==> config.mk <==
export PLATFORM = ihp-sg13g2
export DESIGN_NAME = branch_pc_unit
export DESIGN_NICKNAME = d
export VERILOG_FILES = /design/src/rtl/branch_pc_unit.sv
export SDC_FILE = /design/constraint.sdc
export NUM_CORES = 1
export LEC_CHECK = 0
export ABC_CLOCK_PERIOD_IN_PS = 2500
export BUFFER_PORTS_ARGS = -buffer_cell sg13g2_buf_2
export CORE_MARGIN = 24
export CORE_UTILIZATION = 51
export DETAILED_ROUTE_END_ITERATION = 10
export GPL_ROUTABILITY_DRIVEN = 0
export MAX_ROUTING_LAYER = Metal4
export PLACE_DENSITY = 0.85
export RECOVER_POWER = 50
export SKIP_CTS_REPAIR_TIMING = 1
export SYNTH_ARGS = -nofsm -noshare
export SYNTH_HDL_FRONTEND = slang
export SYNTH_SLANG_ARGS = --single-unit
==> constraint.sdc <==
create_clock -name clk -period 2.5 [get_ports clk]
set_input_delay 0.125 -clock clk [delete_from_list [all_inputs] [get_ports clk]]
set_output_delay 0.125 -clock clk [all_outputs]
set_load 0.01 [all_outputs]
==> src/rtl/branch_pc_unit.sv <==
// Program-counter and branch-resolution stage. Holds the PC and the registered
// ALU carry flag, resolves branch conditions in the same cycle and produces the
// next PC, the taken indication and the link write-back for bl.
module branch_pc_unit #(
    parameter logic [31:0] RESET_PC = 32'h0000_0000,
    parameter logic [31:0] PC_STEP  = 32'd4
) (
    input  logic        clk,
    input  logic        rst,
    input  logic        stall,
    input  logic [3:0]  branch_op,
    input  logic [31:0] target,
    input  logic [31:0] rs_val,
    input  logic        alu_flag,
    input  logic        flag_we,
    output logic [31:0] pc,
    output logic [31:0] pc_plus4,
    output logic [31:0] next_pc,
    output logic        taken,
    output logic        link_we,
    output logic [31:0] link_addr,
    output logic        carry
);

    localparam logic [3:0] OP_B    = 4'b0001;
    localparam logic [3:0] OP_BL   = 4'b0010;
    localparam logic [3:0] OP_BR   = 4'b0011;
    localparam logic [3:0] OP_BLTZ = 4'b0100;
    localparam logic [3:0] OP_BZ   = 4'b0101;
    localparam logic [3:0] OP_BNZ  = 4'b0110;
    localparam logic [3:0] OP_BCY  = 4'b0111;
    localparam logic [3:0] OP_BNCY = 4'b1000;

    logic [31:0] sel_target;

    // Branch condition evaluation; carry branches see the registered flag,
    // so a flag update in the same cycle only affects the following branch.
    always_comb begin
        taken = 1'b0;
        case (branch_op)
            OP_B, OP_BL, OP_BR: taken = 1'b1;
            OP_BLTZ:            taken = rs_val[31];
            OP_BZ:              taken = (rs_val == 32'd0);
            OP_BNZ:             taken = (rs_val != 32'd0);
            OP_BCY:             taken = carry;
            OP_BNCY:            taken = ~carry;
            default:            taken = 1'b0;
        endcase
    end

    // Target select and next-PC; targets are word aligned by dropping [1:0].
    always_comb begin
        pc_plus4   = pc + PC_STEP;
        sel_target = (branch_op == OP_BR) ? rs_val : target;
        sel_target[1:0] = 2'b00;
        next_pc    = taken ? sel_target : pc_plus4;
        link_addr  = pc_plus4;
        link_we    = (branch_op == OP_BL) & ~stall & ~rst;
    end

    // PC and carry state; reset wins over stall, stall freezes everything.
    always_ff @(posedge clk) begin
        if (rst) begin
            pc    <= RESET_PC;
            carry <= 1'b0;
        end else if (!stall) begin
            pc <= next_pc;
            if (flag_we)
                carry <= alu_flag;
        end
    end

endmodule

==> run_results.csv, run 1 <==
group,metric,value,unit
outcome,status,"completed",
worst_setup_path,cp.required,2380,ps
global_routing,gr-total-overflow,0,
synth,synth_compound_area_share,1.10,%
sta,tns,0,ps
sta,drv_fanout,0,
cts,cts_buffer_depth,2,
hold_path,hold_end,"carry",
sta,rsz0062_at_grt,"no",
worst_setup_path,cp_slowest_cell,"nor4_2",
cts,cts_tree,"built",
cells_and_area,layout.cells.most_common,"buf_2",
sta,finClkSkew,8.22,ps
cells_and_area,final_cell_mix,"139 x buf_2, 121 x nand3_1, 103 x buf_1",
synth,ys_warn_count,1,
synth,synth_comb_area_leader,"simple AND/OR/NAND/NOR gates",
power_and_ir_drop,p_int,1.08,mW
sta,setup_violations,0,
cells_and_area,fin_nets,701,
die,std_cell_rows,27,
worst_setup_path,path_cells,"nand4_1 > nor4_2 > nand3_1 > nor2_2 > xnor2_1 > mux2_1 > buf_2",
worst_setup_path,critPathTopFamily,"simple AND/OR/NAND/NOR gates",
cells_and_area,drive_gt1_share,23.7,%
cts,cts.clk_slew.worst_paths,40,ps
synth,synth_simple_gate_area_share,33.0,%
global_routing,grt_pass1_wl,28300,microns
die,dieWidth,154,microns
sta,hold_viol,0,
synth,synth-xor-area-share,7.28,%
worst_setup_path,end_kind,"output pin",
die,tapCellCount,0,
synth,ys_seq_area_share,28.0,%
sta,slew_headroom,84.2,%
worst_setup_path,rr_startpoint,"pc[3]",
global_routing,grt_max_degree,9,
cts,cts-buffers-inserted,9,
synth,syn_area,0.00578,sq mm
power_and_ir_drop,seqPwrFrac,53.1,%
sta,fmaxAchievable,468,MHz
die,start_util,53.4,%
worst_setup_path,cp_max_fo,7,
power_and_ir_drop,vdd_drop_max,0.00288,V
worst_setup_path,cp.arrival,2010,ps
cts,htreeDepth,3,
synth,synth_cell_types,27,
global_routing,antenna_found_initial,0,
synth,postSynthCellCount,417,
detailed_routing,drc,0,
cells_and_area,syn2layout_area_growth,31.7,%
cts,clk_latency,230,ps
sta,layout_min_cycle_time,2140,ps
hold_path,hold_path_class,"input port to flip-flop",
detailed_routing,wl_per_cell,30.7,microns
power_and_ir_drop,p_leak,234,nW
sta,worst_pin_slew,396,ps
power_and_ir_drop,fin_total_pwr,1.47,mW
cts,cts_root_buf,"buf_4",
die,dieArea,0.0239,sq mm
sta,slew_violations,0,
worst_setup_path,reg2reg_depth,7,
sta,final.setup.worst_slack,364,ps
power_and_ir_drop,switching_share,26.8,%
placement,port_buffers,201,
worst_setup_path,worst-path-buf-inv,1,
power_and_ir_drop,combPwrFrac,27.7,%
placement,pre_cts_ws,590,ps
detailed_routing,ant_nets,0,
placement,dp_cells,617,
detailed_routing,wirelength,19400,microns
worst_setup_path,startpoint_type,"flip-flop",
sta,min_period_over_period,85.4,%
job,maxCapViolCount,0,
detailed_routing,via_count,3766,
die,dieHeight,154,microns
worst_setup_path,cp_slowest_stage_delay,330,ps
cells_and_area,utilization,70.3,%
cells_and_area,fillers,596,
worst_setup_path,path_class,"flip-flop to output pin",
synth,synth.avg_cell_area,13.9,sq um
hold_path,hold_depth,3,
power_and_ir_drop,p_switching,0.394,mW
cts,cts_num_sinks,33,
synth,muxShareOfSynthArea,19.5,%
global_routing,grt_pass1_vias,3743,
placement,place_hpwl,16700,microns
worst_setup_path,rrSetupSlack,740,ps
cells_and_area,insertedDiodeCount,0,
global_routing,track_usage,14.7,%
detailed_routing,first_pass_iters,4,
cells_and_area,layoutNonFillerInstCount,633,
die,core,0.0108,sq mm
die,boundaryPins,204,
hold_path,min_from,"alu_flag",
detailed_routing,drt_iter0_markers,316,
power_and_ir_drop,power_density,193,mW/mm^2
worst_setup_path,reg2reg_to,"pc[27]",
power_and_ir_drop,clock_power_share,19.2,%
detailed_routing,routed_via_density,5.95,
synth,ys_ff_latch,33,
[power groups by stage]
stage | Clock [mW] | Combinational [mW] | Sequential [mW]
final | 0.283 | 0.407 | 0.782
after global routing | 0.317 | 0.440 | 0.784
after CTS | 0.289 | 0.421 | 0.781
after detailed placement | 0 | 0.419 | 0.790
after global placement | 0 | 0.407 | 0.788
after floorplan | 0 | 0.225 | 0.785
[synth_stat cells]
library cell | count | area share, %
nand4_1 | 15 | 2.8
nor4_2 | 1 | 0.38
xnor2_1 | 22 | 5.5
or4_1 | 1 | 0.25
buf_2 | 8 | 1.3
nor3_1 | 5 | 0.78
nor4_1 | 15 | 2.8
nor2_1 | 7 | 0.88
inv_2 | 1 | 0.13
and4_1 | 8 | 2.0
tiehi | 1 | 0.13
buf_4 | 3 | 0.75
inv_1 | 11 | 1.0
mux2_1 | 62 | 19
buf_1 | 63 | 7.9
a21oi_1 | 3 | 0.47
xor2_1 | 7 | 1.8
nor2_2 | 1 | 0.19
and3_1 | 1 | 0.22
nor2b_1 | 2 | 0.31
dfrbpq_1 | 33 | 28
nand2_1 | 11 | 1.4
o21ai_1 | 4 | 0.63
nand3_1 | 121 | 19
nand2b_1 | 1 | 0.16
nand3b_1 | 3 | 0.66
and2_1 | 7 | 1.1
[per-layer routing]
layer	wire length, microns	vias to the layer above	track usage [%]
Metal1	-	1880	-
Metal2	10500	1715	29.2
Metal3	7840	171	14.8
Metal4	1090	0	0.172
Metal5	0	-	-
[worst min-delay path, delay by kind of cell]
family	cells	cell delay, ps
mux	1	100
buf+inv	1	60
simple gates	1	70
[worst max path at each step]
stage,slack [ps],cells after the start,start,end
finish,360,7,pc[3],next_pc[31]
global route,180,7,pc[14],next_pc[31]
CTS,400,7,pc[3],next_pc[31]
detailed placement,590,10,rs_val[20],next_pc[17]
global placement,640,10,rs_val[20],next_pc[16]
floorplan,1040,7,pc[2],next_pc[20]
[flip-flops by register name, summed over array words and instances, names as in the netlist]
name / cells
carry: 1
pc: 32
[per-stage QoR]
step           hold WS [ps]  cell area (sq um)
2_1_floorplan           298               6010
3_3_place_gp            298               7560
3_5_place_dp            300               7560
4_1_cts                 103               7730
5_1_grt                 150               7610
6_report                161               7610
[final cells by class]
type | instances | area [sq um] | share of cell area [%]
Inverter | 12 | 65.3 | 0.858
Timing Repair Buffer | 242 | 2010 | 26.4
Sequential cell | 33 | 1620 | 21.2
Clock buffer | 9 | 131 | 1.72
Multi-Input combinational cell | 297 | 3510 | 46.2
Clock inverter | 7 | 38.1 | 0.500
Tie cell | 33 | 240 | 3.15
[logic make-up (layout without fill, tap and decap cells)]
group	after synthesis	after routing
AOI/OAI and AO/OA	7	7
DFF	33	33
buffers and inverters	86	270
xor gates and xnor gates	29	29
other	1	33
muxes	62	62
and+or+nand+nor	199	199
Note: power is estimated with default switching activity, not from simulation.
==> run 2: changes to the inputs <==
--- a/config.mk
+++ b/config.mk
@@ -8,11 +8,11 @@
 export ABC_CLOCK_PERIOD_IN_PS = 2500
 export BUFFER_PORTS_ARGS = -buffer_cell sg13g2_buf_2
 export CORE_MARGIN = 24
-export CORE_UTILIZATION = 51
+export CORE_UTILIZATION = 50
 export DETAILED_ROUTE_END_ITERATION = 10
 export GPL_ROUTABILITY_DRIVEN = 0
 export MAX_ROUTING_LAYER = Metal4
-export PLACE_DENSITY = 0.85
+export PLACE_DENSITY = 0.84
 export RECOVER_POWER = 50
 export SKIP_CTS_REPAIR_TIMING = 1
 export SYNTH_ARGS = -nofsm -noshare
==> run_results.csv, run 2 (synthesis gave the netlist of run 1 again) <==
group,metric,value,unit
outcome,status,"completed",
global_routing,grt_pass1_vias,3666,
detailed_routing,wl_metal3,7510,microns
cells_and_area,utilization,69.5,%
cells_and_area,drive_gt1_share,23.6,%
worst_setup_path,cp_slowest_cell,"nor4_2",
worst_setup_path,startpoint_type,"flip-flop",
sta,hold_viol,0,
placement,dp_cells,615,
worst_setup_path,path_cells,"nand4_1 > nor4_2 > nand3_1 > nor2_2 > xnor2_1 > mux2_1 > buf_2",
worst_setup_path,rrSetupSlack,750,ps
worst_setup_path,path_class,"flip-flop to output pin",
cells_and_area,multi_input_area,0.00351,sq mm
cells_and_area,syn2layout_area_growth,31.5,%
cells_and_area,final_cell_mix,"137 x buf_2, 121 x nand3_1, 103 x buf_1",
global_routing,antenna_found_initial,0,
worst_setup_path,cp_max_fo,7,
power_and_ir_drop,fin_total_pwr,1.47,mW
cts,cts.clk_slew.worst_paths,40,ps
die,core,0.0109,sq mm
detailed_routing,metal2_length,10700,microns
power_and_ir_drop,vdd_drop_max,0.00520,V
cells_and_area,insertedDiodeCount,0,
worst_setup_path,worst-path-buf-inv,1,
detailed_routing,via_count,3721,
job,maxCapViolCount,0,
cts,cts_tree,"built",
detailed_routing,drc,0,
detailed_routing,ant_nets,0,
cts,clk_latency,230,ps
cells_and_area,fin_nets,699,
cells_and_area,final_area,0.00760,sq mm
global_routing,gr-total-overflow,0,
cells_and_area,seq_area,0.00162,sq mm
cells_and_area,fillers,608,
detailed_routing,dr_wl_metal4,822,microns
power_and_ir_drop,power_density,193,mW/mm^2
sta,slew_violations,0,
sta,worst_pin_slew,362,ps
sta,tns,0,ps
die,boundaryPins,204,
cts,cts_num_sinks,33,
worst_setup_path,reg2reg_to,"pc[17]",
worst_setup_path,critPathTopFamily,"simple AND/OR/NAND/NOR gates",
sta,drv_fanout,0,
worst_setup_path,end_kind,"output pin",
global_routing,grt_max_degree,9,
detailed_routing,routed_via_density,5.90,
cells_and_area,largestRegisters,"pc: 32 flops, carry: 1 flops",
detailed_routing,first_pass_iters,4,
cts,htreeDepth,3,
sta,slew_headroom,85.6,%
die,dieArea,0.0242,sq mm
sta,finClkSkew,6.64,ps
cells_and_area,largest_reg_flops,32,
hold_path,hold_depth,3,
placement,port_buffers,201,
cells_and_area,top_register,"pc",
sta,fmaxAchievable,484,MHz
hold_path,hold_end,"pc[2]",
sta,rsz0062_at_grt,"no",
die,start_util,52.9,%
die,dieWidth,156,microns
placement,place_hpwl,16600,microns
cells_and_area,layoutNonFillerInstCount,631,
sta,min_period_over_period,82.6,%
cells_and_area,layout.cells.most_common,"buf_2",
cts,cts-buffers-inserted,9,
worst_setup_path,cp.arrival,1940,ps
global_routing,track_usage,14.3,%
detailed_routing,wirelength,19100,microns
detailed_routing,drt_iter0_markers,310,
sta,setup_violations,0,
sta,layout_min_cycle_time,2070,ps
worst_setup_path,cp_slowest_stage_delay,320,ps
die,tapCellCount,0,
cts,cts_buffer_depth,2,
worst_setup_path,reg2reg_depth,7,
detailed_routing,wl_per_cell,30.2,microns
placement,place_area,0.00754,sq mm
power_and_ir_drop,p_leak,243,nW
hold_path,min_from,"stall",
cts,cts_root_buf,"buf_4",
global_routing,grt_pass1_wl,27200,microns
worst_setup_path,rr_startpoint,"pc[3]",
die,std_cell_rows,27,
die,dieHeight,156,microns
worst_setup_path,cp.required,2380,ps
hold_path,hold_path_class,"input port to flip-flop",
==> run 2: worst max-delay path by stage <==
| stage | from | cells past startpoint | to |
|---|---|---|---|
| final | pc[3] | 7 | next_pc[31] |
| after global routing | pc[3] | 7 | next_pc[31] |
| after CTS | pc[3] | 7 | next_pc[31] |
| after detailed placement | rs_val[19] | 10 | pc[26] |
| after global placement | rs_val[19] | 10 | pc[28] |
| after floorplan | pc[2] | 7 | next_pc[20] |
==> run 2: metal layers <==
layer	vias up	GRT usage, %	part of all wire [%]
Metal1	1873	-	-
Metal2	1693	28.4	56
Metal3	155	14.2	39
Metal4	0	0.227	4.3
Metal5	-	-	0
==> run 2: stage by stage <==
| step | hold slack (ps) | worst slack [ps] |
|---|---|---|
| after floorplan | 298 | 1040 |
| after global placement | 297 | 529 |
| after detailed placement | 306 | 503 |
| after CTS | 103 | 379 |
| after global routing | 145 | 218 |
| final | 156 | 434 |
==> run 2: area by class of cell <==
cell class,count,share of cell area [%]
Timing Repair Buffer,240,26.2
Clock buffer,9,1.72
Sequential cell,33,21.3
Multi-Input combinational cell,297,46.3
Clock inverter,7,0.502
Inverter,12,0.884
Tie cell,33,3.15
==> run 2: worst register-to-register path: stages, from the launching register on <==
cell and delay (ps):
dfrbpq_1 270, nand4_1 300, nor4_2 320, buf_1 220, nand4_1 160, xnor2_1 190
nand3_1 120, nand3_1 60
==> run 2: power by group <==
group          internal (mW)  total (mW)  switching (mW)
clock network          0.140       0.284           0.143
registers              0.753       0.782          0.0293
logic                  0.184       0.403           0.218
total                   1.08        1.47           0.391
==> run 3: changes to the inputs <==
--- a/config.mk
+++ b/config.mk
@@ -5,14 +5,14 @@
 export SDC_FILE = /design/constraint.sdc
 export NUM_CORES = 1
 export LEC_CHECK = 0
-export ABC_CLOCK_PERIOD_IN_PS = 2500
+export ABC_CLOCK_PERIOD_IN_PS = 1800
 export BUFFER_PORTS_ARGS = -buffer_cell sg13g2_buf_2
 export CORE_MARGIN = 24
-export CORE_UTILIZATION = 50
+export CORE_UTILIZATION = 43
 export DETAILED_ROUTE_END_ITERATION = 10
 export GPL_ROUTABILITY_DRIVEN = 0
 export MAX_ROUTING_LAYER = Metal4
-export PLACE_DENSITY = 0.84
+export PLACE_DENSITY = 0.76
 export RECOVER_POWER = 50
 export SKIP_CTS_REPAIR_TIMING = 1
 export SYNTH_ARGS = -nofsm -noshare
==> constraint.sdc (replaced) <==
create_clock -name clk -period 1.8 [get_ports clk]
set_input_delay 0.09 -clock clk [delete_from_list [all_inputs] [get_ports clk]]
set_output_delay 0.09 -clock clk [all_outputs]
set_load 0.01 [all_outputs]
==> run_results.csv, run 3 (synthesis gave the netlist of run 1 again) <==
group,metric,value,unit
global_routing,antenna_found_initial,0,
sta,worst_pin_slew,281,ps
cells_and_area,top_register,"pc",
cts,cts_num_sinks,33,
power_and_ir_drop,vdd_drop_max,0.00586,V
sta,min_period_over_period,94.0,%
detailed_routing,via_count,3807,
cts,cts.clk_slew.worst_paths,50,ps
cells_and_area,syn2layout_area_growth,37.9,%
global_routing,track_usage,13.3,%
cells_and_area,multi_input_area,0.00353,sq mm
power_and_ir_drop,power_density,260,mW/mm^2
die,dieWidth,164,microns
sta,setup_violations,0,
power_and_ir_drop,switching_share,26.9,%
placement,port_buffers,201,
die,start_util,44.1,%
job,maxCapViolCount,0,
power_and_ir_drop,p_leak,358,nW
cts,htreeDepth,3,
cells_and_area,largest_reg_flops,32,
cells_and_area,final_cell_mix,"151 x buf_2, 122 x buf_1, 121 x nand3_1",
detailed_routing,wirelength,19800,microns
die,dieArea,0.0269,sq mm
global_routing,gr-total-overflow,0,
die,core,0.0131,sq mm
cts,cts_tree,"built",
sta,slew_headroom,88.8,%
power_and_ir_drop,p_switching,0.559,mW
worst_setup_path,path_class,"flip-flop to output pin",
global_routing,grt_pass1_vias,3776,
sta,hold_viol,0,
global_routing,grtUsagemetal4,0.0340,%
cts,clk_latency,230,ps
worst_setup_path,cp_max_fo,6,
hold_path,hold_path_class,"input port to flip-flop",
die,boundaryPins,204,
die,tapCellCount,0,
detailed_routing,drt_iter0_markers,286,
global_routing,busiest_layer,"Metal2",
cells_and_area,utilization,60.7,%
worst_setup_path,cp.arrival,1600,ps
global_routing,metal2_usage,22.8,%
power_and_ir_drop,clock_power_share,19.4,%
cts,cts-buffers-inserted,9,
sta,drv_fanout,0,
global_routing,use_metal3,16.2,%
sta,slew_violations,0,
detailed_routing,first_pass_iters,4,
worst_setup_path,cp.required,1710,ps
placement,place_hpwl,16700,microns
worst_setup_path,end_kind,"output pin",
cts,cts_root_buf,"buf_4",
power_and_ir_drop,p_int,1.52,mW
detailed_routing,wl_per_cell,29.6,microns
global_routing,grt_max_degree,9,
global_routing,grt_pass1_wl,28300,microns
power_and_ir_drop,combPwrFrac,28.3,%
power_and_ir_drop,seqPwrFrac,52.3,%
cells_and_area,layout.cells.most_common,"buf_2",
outcome,status,"completed",
sta,fmaxAchievable,591,MHz
cells_and_area,fillers,768,
cells_and_area,drive_gt1_share,26.5,%
sta,finClkSkew,7.40,ps
cells_and_area,largestRegisters,"pc: 32 flops, carry: 1 flops",
detailed_routing,drc,0,
worst_setup_path,startpoint_type,"flip-flop",
die,dieHeight,164,microns
detailed_routing,routed_via_density,5.69,
sta,tns,0,ps
sta,layout_min_cycle_time,1690,ps
cells_and_area,seq_area,0.00163,sq mm
detailed_routing,ant_nets,0,
cts,cts_buffer_depth,2,
cells_and_area,fin_nets,737,
cells_and_area,insertedDiodeCount,0,
die,std_cell_rows,30,
run 3: changes by cell type in the layout (fill, tap and decap cells not counted):
cell / delta
dfrbpq_1: -7
nor4_1: -1
buf_1: +19
and4_1: -1
nor4_2: +1
and4_2: +1
buf_4: +4
buf_2: +14
dfrbpq_2: +7
buf_8: +1
run 3: layer usage:
layer / vias up / wire length, microns
Metal1: 1951 / -
Metal2: 1702 / 9050
Metal3: 154 / 9720
Metal4: 0 / 1020
Metal5: - / 0
run 3: layout make-up:
| cell class | count | area share [%] |
|---|---|---|
| clock inverter | 7 | 0.478 |
| multi-input combinational | 297 | 44.3 |
| clock buffer | 9 | 1.64 |
| timing repair buffer | 278 | 29.3 |
| inverter | 12 | 0.842 |
| tie | 33 | 3.01 |
| sequential | 33 | 20.4 |
run 3: path summary, 6_finish.rpt:
kind             from     endpoint  slack, ps  cells after the start
min          alu_flag        carry        120                      3
min reg2reg     pc[0]        pc[0]        310                      1
max reg2reg     carry       pc[19]        250                      9
max            pc[11]  next_pc[21]        110                      8
run 3: critical path: stages (launching register included):
cell and delay [ps]:
dfrbpq_2 240, nand4_1 140, nor4_2 190, buf_2 140, buf_1 100, nand4_1 130
xnor2_1 190, mux2_1 150, buf_2 90
run 3: power groups by stage:
stage	sequential, mW	clock, mW	combinational (mW)
2_1_floorplan	1.09	0	0.312
4_1_cts	1.08	0.406	0.596
5_1_grt	1.09	0.448	0.642
6_report	1.09	0.402	0.588
3_3_place_gp	1.09	0	0.585
3_5_place_dp	1.10	0	0.594
run 3: metrics by stage:
stage | area (sq um) | hold slack, ps | setup WS [ps] | instances | power, mW
6_report | 7970 | 119 | 108 | 669 | 2.08
5_1_grt | 7970 | 97.8 | -26.4 | 669 | 2.18
4_1_cts | 7840 | 62.1 | -135 | 642 | 2.09
3_5_place_dp | 7670 | 306 | 128 | 626 | 1.69
3_3_place_gp | 7670 | 298 | 159 | 626 | 1.68
2_1_floorplan | 6010 | 258 | 347 | 449 | 1.40
